`config.mk`:
```
export PLATFORM = asap7
export DESIGN_NAME = frame_reader
export DESIGN_NICKNAME = d
export VERILOG_FILES = /design/src/rtl/skel_pkg.sv /design/src/rtl/pixel_skid_buffer.sv /design/src/rtl/frame_reader.sv
export SDC_FILE = /design/constraint.sdc
export NUM_CORES = 1
export LEC_CHECK = 0
export ABC_AREA = 1
export BUFFER_PORTS_ARGS = -buffer_cell BUFx4_ASAP7_75t_R
export CORE_ASPECT_RATIO = 1.5
export CORE_UTILIZATION = 53
export CORNER = BC
export DETAILED_ROUTE_END_ITERATION = 8
export PLACE_DENSITY_LB_ADDON = 0.15
export SYNTH_ARGS = -nofsm -noshare
export SYNTH_HDL_FRONTEND = slang
export SYNTH_SLANG_ARGS = --single-unit
```
`constraint.sdc`:
```
# times in ps, capacitances in fF
create_clock -name clk -period 170 [get_ports clk]
set_clock_uncertainty 5 [all_clocks]
set_input_delay 17 -clock clk [delete_from_list [all_inputs] [get_ports clk]]
set_output_delay 17 -clock clk [all_outputs]
set_load 1 [all_outputs]
```
`src/rtl/skel_pkg.sv`:
```
// ============================================================================
// Module      : skel_pkg
// Description : Shared types and constants for the frame reader.
// Revision    : 1.0 - initial release
// ============================================================================
`default_nettype none

package skel_pkg;

    localparam int PIX_W     = 8;
    localparam int PAYLOAD_W = PIX_W + 2;

    localparam logic [PIX_W-1:0] BIN_HIGH = 8'hFF;

    typedef enum logic [1:0] {
        ST_IDLE   = 2'd0,
        ST_STREAM = 2'd1,
        ST_DRAIN  = 2'd2
    } reader_state_e;

endpackage

`default_nettype wire

```
`src/rtl/pixel_skid_buffer.sv`:
```
// ============================================================================
// Module      : pixel_skid_buffer
// Description : Two-entry FIFO for returned pixels {data, row_end, last}.
// Revision    : 1.0 - initial release
// ============================================================================
`default_nettype none

module pixel_skid_buffer
    import skel_pkg::*;
(
    input  logic                 clk,
    input  logic                 rst_n,
    input  logic                 flush,
    input  logic                 push,
    input  logic [PAYLOAD_W-1:0] push_data,
    input  logic                 pop,
    output logic [PAYLOAD_W-1:0] head_data,
    output logic                 head_valid,
    output logic [1:0]           count
);

    logic [PAYLOAD_W-1:0] slot0_q, slot0_d;
    logic [PAYLOAD_W-1:0] slot1_q, slot1_d;
    logic [1:0]           count_q, count_d;
    logic                 do_pop;
    logic                 do_push;

    always_comb begin
        slot0_d = slot0_q;
        slot1_d = slot1_q;
        count_d = count_q;
        do_pop  = pop && (count_q != 2'd0);
        do_push = push && ((count_q != 2'd2) || do_pop);
        if (flush) begin
            slot0_d = '0;
            slot1_d = '0;
            count_d = 2'd0;
        end else begin
            // Pop first so a simultaneous push lands in the slot freed by it.
            if (do_pop) begin
                slot0_d = slot1_q;
                count_d = count_q - 2'd1;
            end
            if (do_push) begin
                if (count_d == 2'd0) begin
                    slot0_d = push_data;
                end else begin
                    slot1_d = push_data;
                end
                count_d = count_d + 2'd1;
            end
        end
    end

    always_ff @(posedge clk or negedge rst_n) begin
        if (!rst_n) begin
            slot0_q <= '0;
            slot1_q <= '0;
            count_q <= 2'd0;
        end else begin
            slot0_q <= slot0_d;
            slot1_q <= slot1_d;
            count_q <= count_d;
        end
    end

    assign head_data  = slot0_q;
    assign head_valid = (count_q != 2'd0);
    assign count      = count_q;

endmodule

`default_nettype wire

```
`src/rtl/frame_reader.sv`:
```
// ============================================================================
// Module      : frame_reader
// Description : Streams an N*N frame from image RAM in raster order with
//               valid/ready flow control. Optional FRAME_READER_BINARIZE_EN
//               maps every nonzero pixel to 8'hFF.
// Revision    : 1.0 - initial release
// ============================================================================
`default_nettype none

module frame_reader
    import skel_pkg::*;
#(
    parameter int N       = 8,
    parameter int bitSize = 6
) (
    input  logic             clk,
    input  logic             rst_n,
    input  logic             start,
    input  logic             abort,
    output logic [bitSize:0] rd_addr,
    input  logic [PIX_W-1:0] rd_data,
    output logic [PIX_W-1:0] out_data,
    output logic             out_valid,
    input  logic             out_ready,
    output logic             out_row_end,
    output logic             out_last,
    output logic             busy,
    output logic             done
);

    localparam int            AW        = bitSize + 1;
    localparam logic [AW-1:0] LAST_ADDR = AW'(N * N - 1);
    localparam logic [AW-1:0] LAST_COL  = AW'(N - 1);

    reader_state_e state_q, state_d;
    logic [AW-1:0] rd_addr_q, rd_addr_d;
    logic [AW-1:0] next_addr_q, next_addr_d;
    logic [AW-1:0] col_q, col_d;
    logic          inflight_q, inflight_d;
    logic          pend_row_end_q, pend_row_end_d;
    logic          pend_last_q, pend_last_d;
    logic          busy_q, busy_d;
    logic          done_q, done_d;

    logic [PAYLOAD_W-1:0] w_head;
    logic                 w_fifo_valid;
    logic [1:0]           w_fifo_count;
    logic [PIX_W-1:0]     w_pix;
    logic [2:0]           w_occ;
    logic                 w_pop;
    logic                 w_push;
    logic                 w_flush;
    logic                 w_issue;

`ifdef FRAME_READER_BINARIZE_EN
    assign w_pix = (rd_data != '0) ? BIN_HIGH : '0;
`else
    assign w_pix = rd_data;
`endif

    assign w_pop   = w_fifo_valid && out_ready;
    assign w_flush = abort && (state_q != ST_IDLE);
    assign w_push  = inflight_q && !w_flush;
    // Occupancy net of this cycle's pop keeps one beat per cycle sustainable.
    assign w_occ   = {1'b0, w_fifo_count} - {2'b00, w_pop} + {2'b00, inflight_q};
    assign w_issue = (state_q == ST_STREAM) && !abort && (w_occ < 3'd2);

    always_comb begin
        state_d        = state_q;
        rd_addr_d      = rd_addr_q;
        next_addr_d    = next_addr_q;
        col_d          = col_q;
        inflight_d     = 1'b0;
        pend_row_end_d = pend_row_end_q;
        pend_last_d    = pend_last_q;
        busy_d         = busy_q;
        done_d         = 1'b0;
        case (state_q)
            ST_IDLE: begin
                if (start && !abort) begin
                    state_d     = ST_STREAM;
                    busy_d      = 1'b1;
                    next_addr_d = '0;
                    col_d       = '0;
                end
            end
            ST_STREAM: begin
                if (abort) begin
                    state_d   = ST_IDLE;
                    busy_d    = 1'b0;
                    rd_addr_d = '0;
                end else if (w_issue) begin
                    rd_addr_d      = next_addr_q;
                    inflight_d     = 1'b1;
                    pend_row_end_d = (col_q == LAST_COL);
                    pend_last_d    = (next_addr_q == LAST_ADDR);
                    next_addr_d    = next_addr_q + 1'b1;
                    col_d          = (col_q == LAST_COL) ? '0 : col_q + 1'b1;
                    if (next_addr_q == LAST_ADDR) begin
                        state_d = ST_DRAIN;
                    end
                end
            end
            ST_DRAIN: begin
                if (abort) begin
                    state_d   = ST_IDLE;
                    busy_d    = 1'b0;
                    rd_addr_d = '0;
                end else if (w_pop && w_head[0]) begin
                    state_d   = ST_IDLE;
                    busy_d    = 1'b0;
                    done_d    = 1'b1;
                    rd_addr_d = '0;
                end
            end
            default: begin
                state_d   = ST_IDLE;
                busy_d    = 1'b0;
                rd_addr_d = '0;
            end
        endcase
    end

    always_ff @(posedge clk or negedge rst_n) begin
        if (!rst_n) begin
            state_q        <= ST_IDLE;
            rd_addr_q      <= '0;
            next_addr_q    <= '0;
            col_q          <= '0;
            inflight_q     <= 1'b0;
            pend_row_end_q <= 1'b0;
            pend_last_q    <= 1'b0;
            busy_q         <= 1'b0;
            done_q         <= 1'b0;
        end else begin
            state_q        <= state_d;
            rd_addr_q      <= rd_addr_d;
            next_addr_q    <= next_addr_d;
            col_q          <= col_d;
            inflight_q     <= inflight_d;
            pend_row_end_q <= pend_row_end_d;
            pend_last_q    <= pend_last_d;
            busy_q         <= busy_d;
            done_q         <= done_d;
        end
    end

    pixel_skid_buffer u_fifo (
        .clk        (clk),
        .rst_n      (rst_n),
        .flush      (w_flush),
        .push       (w_push),
        .push_data  ({w_pix, pend_row_end_q, pend_last_q}),
        .pop        (w_pop),
        .head_data  (w_head),
        .head_valid (w_fifo_valid),
        .count      (w_fifo_count)
    );

    assign rd_addr     = rd_addr_q;
    assign out_data    = w_head[PAYLOAD_W-1:2];
    assign out_row_end = w_head[1];
    assign out_last    = w_head[0];
    assign out_valid   = w_fifo_valid;
    assign busy        = busy_q;
    assign done        = done_q;

endmodule

`default_nettype wire

```
==> run metrics, run 1 <==
DRC viols=0; Via Count=~2,900; share of layout cells above drive strength 1=about two fifths; area occupied by multi-input gates=18.8 µm²; failing checks=setup timing; power density over the cells=~35,000 nW/µm²; Synth top area share=46.8%; Max Fclk=around 5300 MHz; Synth area leader=DFFASRHQNx1; first-pass GRT wire length=approximately 1200 µm; Avg Cell Area, Syn=0.147 µm²; row count=39; simple-gate share of the synthesized area=roughly 18%; Synth area leaders=DFFASRHQNx1 47%, OAI22x1 7.6%, INVx1 6.0%; synthesis-stage register bit count=50; largest net degree at the start of global routing=51; fin util=75.4%; Final setup viols=39; CTS tree=built; critical path class=register to register; status=complete, but fails checks; total grt overflow=0; Placed Cells=458; number of global-route vias before repair=approximately 2,900; DP Wirelength=~520 µm; period utilisation layout=111%; critical path launch point type=register; most frequent cells in the layout=50 x INVx1, 50 x DFFASRHQNx1, 50 x TIEHIx1, 37 x BUFx3, 31 x BUFx4; sequential area share after synthesis=around 47%; Hold Path Class=primary input to register; reg2reg end=col_q[6]; synth unique cells=32; xor and xnor area share after synthesis=under 10%; DR pass1 iterations=2; Slew @ Worst Pin=between 150 and 200 ps; Slew headroom=42.9%; Reg area=roughly 19 µm²; Finished Layout Cells=slightly above 500; Routed WL=between 700 and 800 µm; leakage power=slightly below 30 nW; fillcell total=between 300 and 400; synth warn=1; Die Span X=about 9.1 µm; Worst setup endpoint=col_q[6]; GR Util All Layers=8.30%; final net count=440; Worst R2R Path Depth=8; Setup WS post-layout=-17.9 ps; R2R Path Start=u_fifo.count[1]; Crit path required time=about 190 ps; post-synthesis cell area=between 40 and 50 µm²; Final Slew Violations=0; clock sink count=50; Die H=approximately 13 µm; Adder-Cell Fraction of Synth Area=0%; main combinational cell family by area after synthesis=compound AO/OA/AOI/OAI gates; io pins=33; number of port buffers=32; n_diodes=0; CP Launch Point=u_fifo.count[1]; CP max FO=8; R2R Setup Slk=-18 ps; Synth-to-Final Area Change=38.7%; routability cong.=approximately 0.54; RSZ-0062 raised after global routing=true; starting DRC count in detailed routing=54; Syn Inst Count=around 280; die area=116 µm²; fin crit period=about 190 ps; CP Capture Type=register; final-report hold violation count=0; max_cap viols=0; Vias/cell=between 5 and 6; Initial Utilization=54.4%; Clock transition at path regs=about 39 ps; clock latency on the worst-skew pair=around 46 ps; Routed WL per cell=1.49 µm; Routed Antenna Nets=0; core area=approximately 74 µm²; CTS root buf=BUFx2; compound-cell area share of the yosys netlist=about a quarter; H-tree depth=2; clk buf depth=2; Peak VDD IR=just over 9000 µV; WP data arrival=around 210 ps; clock buffer count from CTS=5
-- registers in the layout (all words and copies together), names as in the netlist --
signal and flops:
busy 1, pend_row_end_q 1, pend_last_q 1, u_fifo.slot1_q 10, u_fifo.count 2, next_addr_q 7, rd_addr 7, col_q 7
u_fifo.head_data 10, inflight_q 1, state_q 2, done 1
-- report_power, final --
part	switching (mW)	total, mW	internal [mW]
sequential	0.0778	0.564	0.486
combinational	0.585	1.20	0.615
clock	0.163	0.220	0.0565
total	0.826	1.98	1.16
-- metal layers --
metal | share of wire [%] | track usage, % | wire (µm)
M2 | 33 | 15.2 | 248
M3 | 58 | 19.8 | 439
M4 | 5.6 | 2.30 | 42
M5 | 3.3 | 2.72 | 25
M6 | 0 | 0 | 0
M7 | 0 | 0 | 0
-- worst max-delay path, cell delays in order, from the launching register on --
cell         delay, ps
DFFASRHQNx1         50
BUFx3               17
OAI21x1             10
AOI21x1             24
NAND2x2             15
BUFx6f              18
INVx8                8
AOI21x1             11
OAI21x1             11
-- cells in the mapped netlist (all sizes together) --
cell type	instances
AND3	12
AOI21	11
OA21	6
NOR3	1
AO31	1
AO22	4
NOR2	20
DFFASRHQN	50
OR2	4
INV	58
TIEHI	1
XOR2	5
BUF	9
XNOR2	2
OAI21	17
AO21	19
OAI22	21
NAND3	6
AOI211	1
NAND2	24
AND2	3
-- how the worst min path moves through the flow --
| stage | startpoint | end | slack [ps] | cells past startpoint |
|---|---|---|---|---|
| global route | rd_data[2] | u_fifo.slot1_q[4] | 2 | 5 |
| detailed placement | rst_n | busy | 30 | 1 |
| finish | rd_data[4] | u_fifo.slot1_q[6] | 5 | 5 |
| global placement | rst_n | busy | 30 | 1 |
| floorplan | rst_n | busy | -5 | 0 |
| CTS | start | busy | 2 | 5 |
-- logic make-up (layout without fill, tap and decap cells) --
family,after synthesis,in the layout
compound gates,80,80
xor+xnor,7,7
buf+inv,67,170
flops,50,50
other cells,1,50
simple gates,70,71
-- repair_timing --
item                                    4_1_cts  5_1_grt
setup buffers                                12        8
gates resized for setup                      21       23
endpoints found under the hold margin        66        1
pin swaps                                    10       19
endpoints found under the setup margin       48       49
gates cloned                                  3        0
hold buffers                                 18        1
-- metrics by stage --
step	setup WS (ps)	power, mW	TNS (ps)	cell area (µm²)	hold WS, ps
floorplan	-16.7	1.29	-238	43.0	-4.90
global placement	-9.19	1.56	-160	50.5	30.3
detailed placement	-12.1	1.57	-206	50.5	30.2
CTS	-16.6	1.89	-313	54.6	1.58
global route	-23.4	2.06	-633	56.1	2.50
finish	-17.9	1.98	-366	56.1	5.06
-- layout make-up --
class	count	share of cell area [%]
clock inverter	3	0.909
sequential	50	33.8
tap	78	4.05
timing repair buffer	103	18.0
timing repair inverter	1	0.208
clock buffer	5	0.649
multi-input combinational	158	33.5
tie	50	3.90
inverter	58	5.04
Note: power is estimated with default switching activity, not from simulation.
==> inputs of run 2 (changes only) <==
Settings changed: RECOVER_POWER set to 100.
==> run 2 against run 1 <==
Against the previous run:
- the run still ends with setup timing unresolved
- critical path depth unchanged
- maximum frequency unchanged
- clock power is essentially flat
- sequential share of layout area about the same
- combinational power about the same
- sequential power barely moved
- first-iteration DRC count did not move
- final area about the same
- count of clock-buffer cells in the layout is the same
- routed wire length unchanged
- critical endpoint unchanged
- largest power group unchanged
- highest routed layer unchanged
==> run metrics, run 2 (synthesis gave the netlist of run 1 again) <==
row count=39; Via Count=between 2,000 and 3,000; Crit path required time=about 200 ps; Cell Area, Placed=just over 50 µm²; failing checks=setup timing; number of global-route vias before repair=roughly 2,900; Clock transition at path regs=39 ps; share of layout cells above drive strength 1=38.3%; Psw=0.826 mW; Finished Cell Area=about 56 µm²; Die H=~13 µm; Max Fclk=~5300 MHz; number of port buffers=32; R2R Path Start=u_fifo.count[1]; n_diodes=0; Synth-to-Final Area Change=38.6%; Int Power=1.16 mW; clock buffer count from CTS=5; Crit-path slowest cell=DFFASRHQNx1; most frequent cells in the layout=50 x INVx1, 50 x DFFASRHQNx1, 50 x TIEHIx1, 36 x BUFx3, 31 x BUFx4; Die Span X=9.14 µm; critical path class=register to register; Routed WL per cell=about 1.5 µm; Hold Path Class=primary input to register; fin crit period=~190 ps; Slew headroom=a little over two fifths; routability cong.=between 0.5 and 0.6; core area=approximately 74 µm²; CTS root buf=BUFx2; Reg power frac=between 20% and 30%; RSZ-0062 raised after global routing=true; Peak VDD IR=a little over 9000 µV; io pins=33; Setup WS post-layout=-17.9 ps; total grt overflow=0; critical path launch point type=register; final-report hold violation count=0; DRC viols=0; CP Launch Point=u_fifo.count[1]; R2R Setup Slk=-18 ps; fin util=between 70% and 80%; Final Slew Violations=0; Routed Antenna Nets=0; DP Wirelength=523 µm; reg2reg end=col_q[6]; leakage power=29.7 nW; DR pass1 iterations=2; status=complete, but fails checks; clk buf depth=2; final net count=440; CTS tree=built; Critical Path, Cell by Cell=BUFx3 -> OAI21x1 -> AOI21x1 -> NAND2x2 -> BUFx6f -> INVx8 -> AOI21x1 -> OAI21x1; Worst path max stage delay=just under 50 ps; first-pass GRT wire length=approximately 1200 µm; Vias/cell=5.64; Worst setup endpoint=col_q[6]; H-tree depth=2; Slew @ Worst Pin=roughly 180 ps; GR Util All Layers=approximately 8.3%; power density over the cells=about 35,000 nW/µm²; Worst R2R Path Depth=8; max_cap viols=0; CP max FO=8; starting DRC count in detailed routing=54; Sw Ratio=approximately two fifths; die area=between 100 and 150 µm²; CP Capture Type=register; clock latency on the worst-skew pair=46 ps; WP data arrival=212 ps; largest net degree at the start of global routing=51; Routed WL=between 700 and 800 µm; Final setup viols=39; period utilisation layout=111%; fillcell total=about 380; Initial Utilization=between 50% and 60%; power share of the combinational group=between 60% and 70%; Clk pwr share=roughly 11%; clock sink count=50
==> run 2: layout make-up <==
type                            instances  area, µm²  share of cell area [%]
Sequential cell                        50       19.0                    33.8
Multi-Input combinational cell        158       18.8                    33.5
Timing Repair Buffer                  103       10.1                    18.0
Inverter                               58       2.83                    5.04
Tap cell                               78       2.27                    4.05
Tie cell                               50       2.19                    3.90
Clock inverter                          3      0.510                   0.909
Clock buffer                            5      0.365                   0.649
Timing Repair inverter                  1      0.117                   0.208
==> run 2: power groups by stage <==
stage / Sequential [mW] / Combinational, mW / Clock [mW]
2_1_floorplan: 0.581 / 0.713 / 0
3_5_place_dp: 0.578 / 0.992 / 0
3_3_place_gp: 0.577 / 0.985 / 0
5_1_grt: 0.573 / 1.24 / 0.237
6_report: 0.563 / 1.20 / 0.220
4_1_cts: 0.564 / 1.11 / 0.223
==> run 2: what timing repair did <==
action / in CTS / in global routing
hold buffers: 18 / 1
gates resized for setup: 21 / 23
endpoints found under the setup margin: 48 / 49
setup buffers: 12 / 8
pin swaps: 10 / 19
hold endpoints to repair: 66 / 1
cloned: 3 / 0
==> run 2: layer usage <==
layer	up-vias	wire, µm	share of wire, %	global-route usage, %
M1	1137	-	-	-
M2	1575	248	33	15.2
M3	110	439	58	19.8
M4	33	42	5.6	2.30
M5	0	25	3.3	2.72
M6	0	0	0	0
M7	-	0	0	0
==> run 2: how the worst min path moves through the flow <==
stage          startpoint                end  depth (start not counted)
2_1_floorplan       rst_n               busy                          0
5_1_grt        rd_data[2]  u_fifo.slot1_q[4]                          5
6_report       rd_data[4]  u_fifo.slot1_q[6]                          5
3_3_place_gp        rst_n               busy                          1
3_5_place_dp        rst_n               busy                          1
4_1_cts             start               busy                          5
==> run 2: critical path, delay by kind of cell, from the launching register on <==
family	cells	cell delay [ps]
AOI/OAI and AO/OA	4	57
DFF	1	50
buffers and inverters	3	43
and+or+nand+nor	1	15
==> run 2: stage by stage <==
stage	std cells	setup WS, ps	power, mW	TNS, ps	hold slack (ps)
floorplan	324	-16.7	1.29	-238	-4.90
global placement	458	-9.19	1.56	-160	30.3
detailed placement	458	-12.1	1.57	-206	30.2
CTS	499	-16.6	1.89	-313	1.58
global route	506	-23.4	2.05	-641	2.50
finish	506	-17.9	1.98	-371	5.06
==> inputs of run 3 (changes only) <==
Settings changed: CORE_MARGIN set to 2.
==> run 3 against run 2 <==
Against the previous run:
- the flow still finishes with violations (setup timing)
- sequential share of layout area is 0.28 points higher
- via count is 0.11% higher
- non-clock buffer count is 5 lower
- power hardly changed
- global-route usage is 2.2 points lower
- utilization is 0.63 points lower
- worst hold slack better by 1.2 ps
- combinational power hardly changed
- die area is 41% higher
- first-iteration DRC count is 1.9% lower
- highest routed layer unchanged
==> run metrics, run 3 (synthesis gave the netlist of run 1 again) <==
status=complete, but fails checks; failing checks=setup timing; n_diodes=0; number of port buffers=32; clock latency on the worst-skew pair=between 40 and 50 ps; CTS tree=built; Slew @ Worst Pin=approximately 170 ps; routability cong.=between 0.5 and 0.6; critical path launch point type=register; Routed Antenna Nets=0; Via Count=~2,900; Die Span X=~11 µm; H-tree depth=2; Die H=between 10 and 15 µm; Crit path required time=slightly below 200 ps; share of layout cells above drive strength 1=around two fifths; GR Util All Layers=under 10%; RSZ-0062 raised after global routing=true; CP Capture Type=register; Routed WL per cell=~1.6 µm; Slew headroom=a little under half; Finished Layout Cells=501; io pins=33; Peak VDD IR=approximately 9000 µV; Clock transition at path regs=between 30 and 40 ps; largest net degree at the start of global routing=~50; final-report hold violation count=0; number of global-route vias before repair=2,801; DR pass1 iterations=2; first-pass GRT wire length=roughly 1300 µm; max_cap viols=0; DP Wirelength=approximately 560 µm; clock sink count=50; period utilisation layout=106%; final net count=about 440; Setup WS post-layout=-11.0 ps; Vias/cell=between 5 and 6; leakage power=29.3 nW; Routed WL=791 µm; Synth-to-Final Area Change=37.5%; fin crit period=181 ps; CP max FO=7; Max Fclk=5520 MHz; clk buf depth=2; Placed Cells=around 460; die area=164 µm²; starting DRC count in detailed routing=53; power density over the cells=~36,000 nW/µm²; total grt overflow=0; Hold Path Class=primary input to register; clock buffer count from CTS=5; total power=a little under 2 mW; Final Slew Violations=0; WP data arrival=a little over 200 ps; most frequent cells in the layout=50 x DFFASRHQNx1, 50 x TIEHIx1, 49 x INVx1, 33 x BUFx3, 31 x BUFx4; Initial Utilization=between 50% and 60%; critical path class=register to register; core area=between 70 and 80 µm²; row count=39; DRC viols=0; CTS root buf=BUFx2; Final setup viols=between 40 and 50; fillcell total=slightly below 400
run 3: critical path, cell delays in order, from the launching register on:
cell and delay [ps]:
DFFASRHQNx1 48, BUFx3 17, OAI21x1 10, AOI21x1 24
NAND2x2 13, BUFx6f 19, OR2x6 21, OAI21x1 5
run 3: routing by layer:
metal	wire length, µm	vias to the layer above	global-route usage, %
M7	0	-	0
M1	-	1127	-
M3	460	142	14.7
M5	27	0	1.73
M6	0	0	0
M4	47	30	1.28
M2	256	1559	11.5
run 3: timing repair:
item                                   4_1_cts  5_1_grt
hold buffers                                18        0
setup buffers                               10        4
setup endpoints to repair                   45       49
pin swaps                                   14        9
endpoints found under the hold margin       66        0
resized for setup                           25       20
gates cloned                                 4        0
run 3: worst paths after layout:
| path | depth (start not counted) | slack [ps] | start | to |
|---|---|---|---|---|
| worst max-delay path | 7 | -11 | u_fifo.count[1] | rd_addr[1] |
| worst min-delay path | 5 | 6 | start | busy |
| worst max register to register | 7 | -11 | u_fifo.count[1] | rd_addr[1] |
| worst min register to register | 1 | 34 | u_fifo.slot1_q[3] | u_fifo.slot1_q[3] |
| max in group asynchronous | 3 | 101 | rst_n | state_q[0] |
| min in group asynchronous | 3 | 22 | rst_n | u_fifo.head_data[6] |
run 3: final cells by class:
type,instances,area [µm²],area share [%]
sequential,50,19.0,34.0
timing repair inverter,1,0.146,0.262
clock buffer,6,0.598,1.07
clock inverter,2,0.175,0.314
multi-input combinational,158,18.9,33.9
tie,50,2.19,3.93
inverter,58,2.81,5.06
timing repair buffer,98,9.62,17.3
tap,78,2.27,4.09
run 3: power breakdown:
part	internal [mW]	switching (mW)	total, mW
Sequential	0.486	0.0787	0.565
Clock	0.0897	0.152	0.242
Combinational	0.591	0.585	1.18
Total	1.17	0.816	1.98
run 3: metrics by stage:
stage | worst slack [ps] | instance area, µm² | TNS (ps) | util, % | hold slack, ps
after CTS | -12.9 | 54.6 | -209 | 73.3 | 2.82
after floorplan | -16.7 | 43.0 | -238 | - | -4.90
after global placement | -7.81 | 50.5 | -149 | 67.8 | 31.8
after detailed placement | -9.04 | 50.5 | -172 | 67.8 | 32.1
after global routing | -17.2 | 55.7 | -469 | 74.7 | 5.33
final | -11.0 | 55.7 | -242 | 74.7 | 6.21
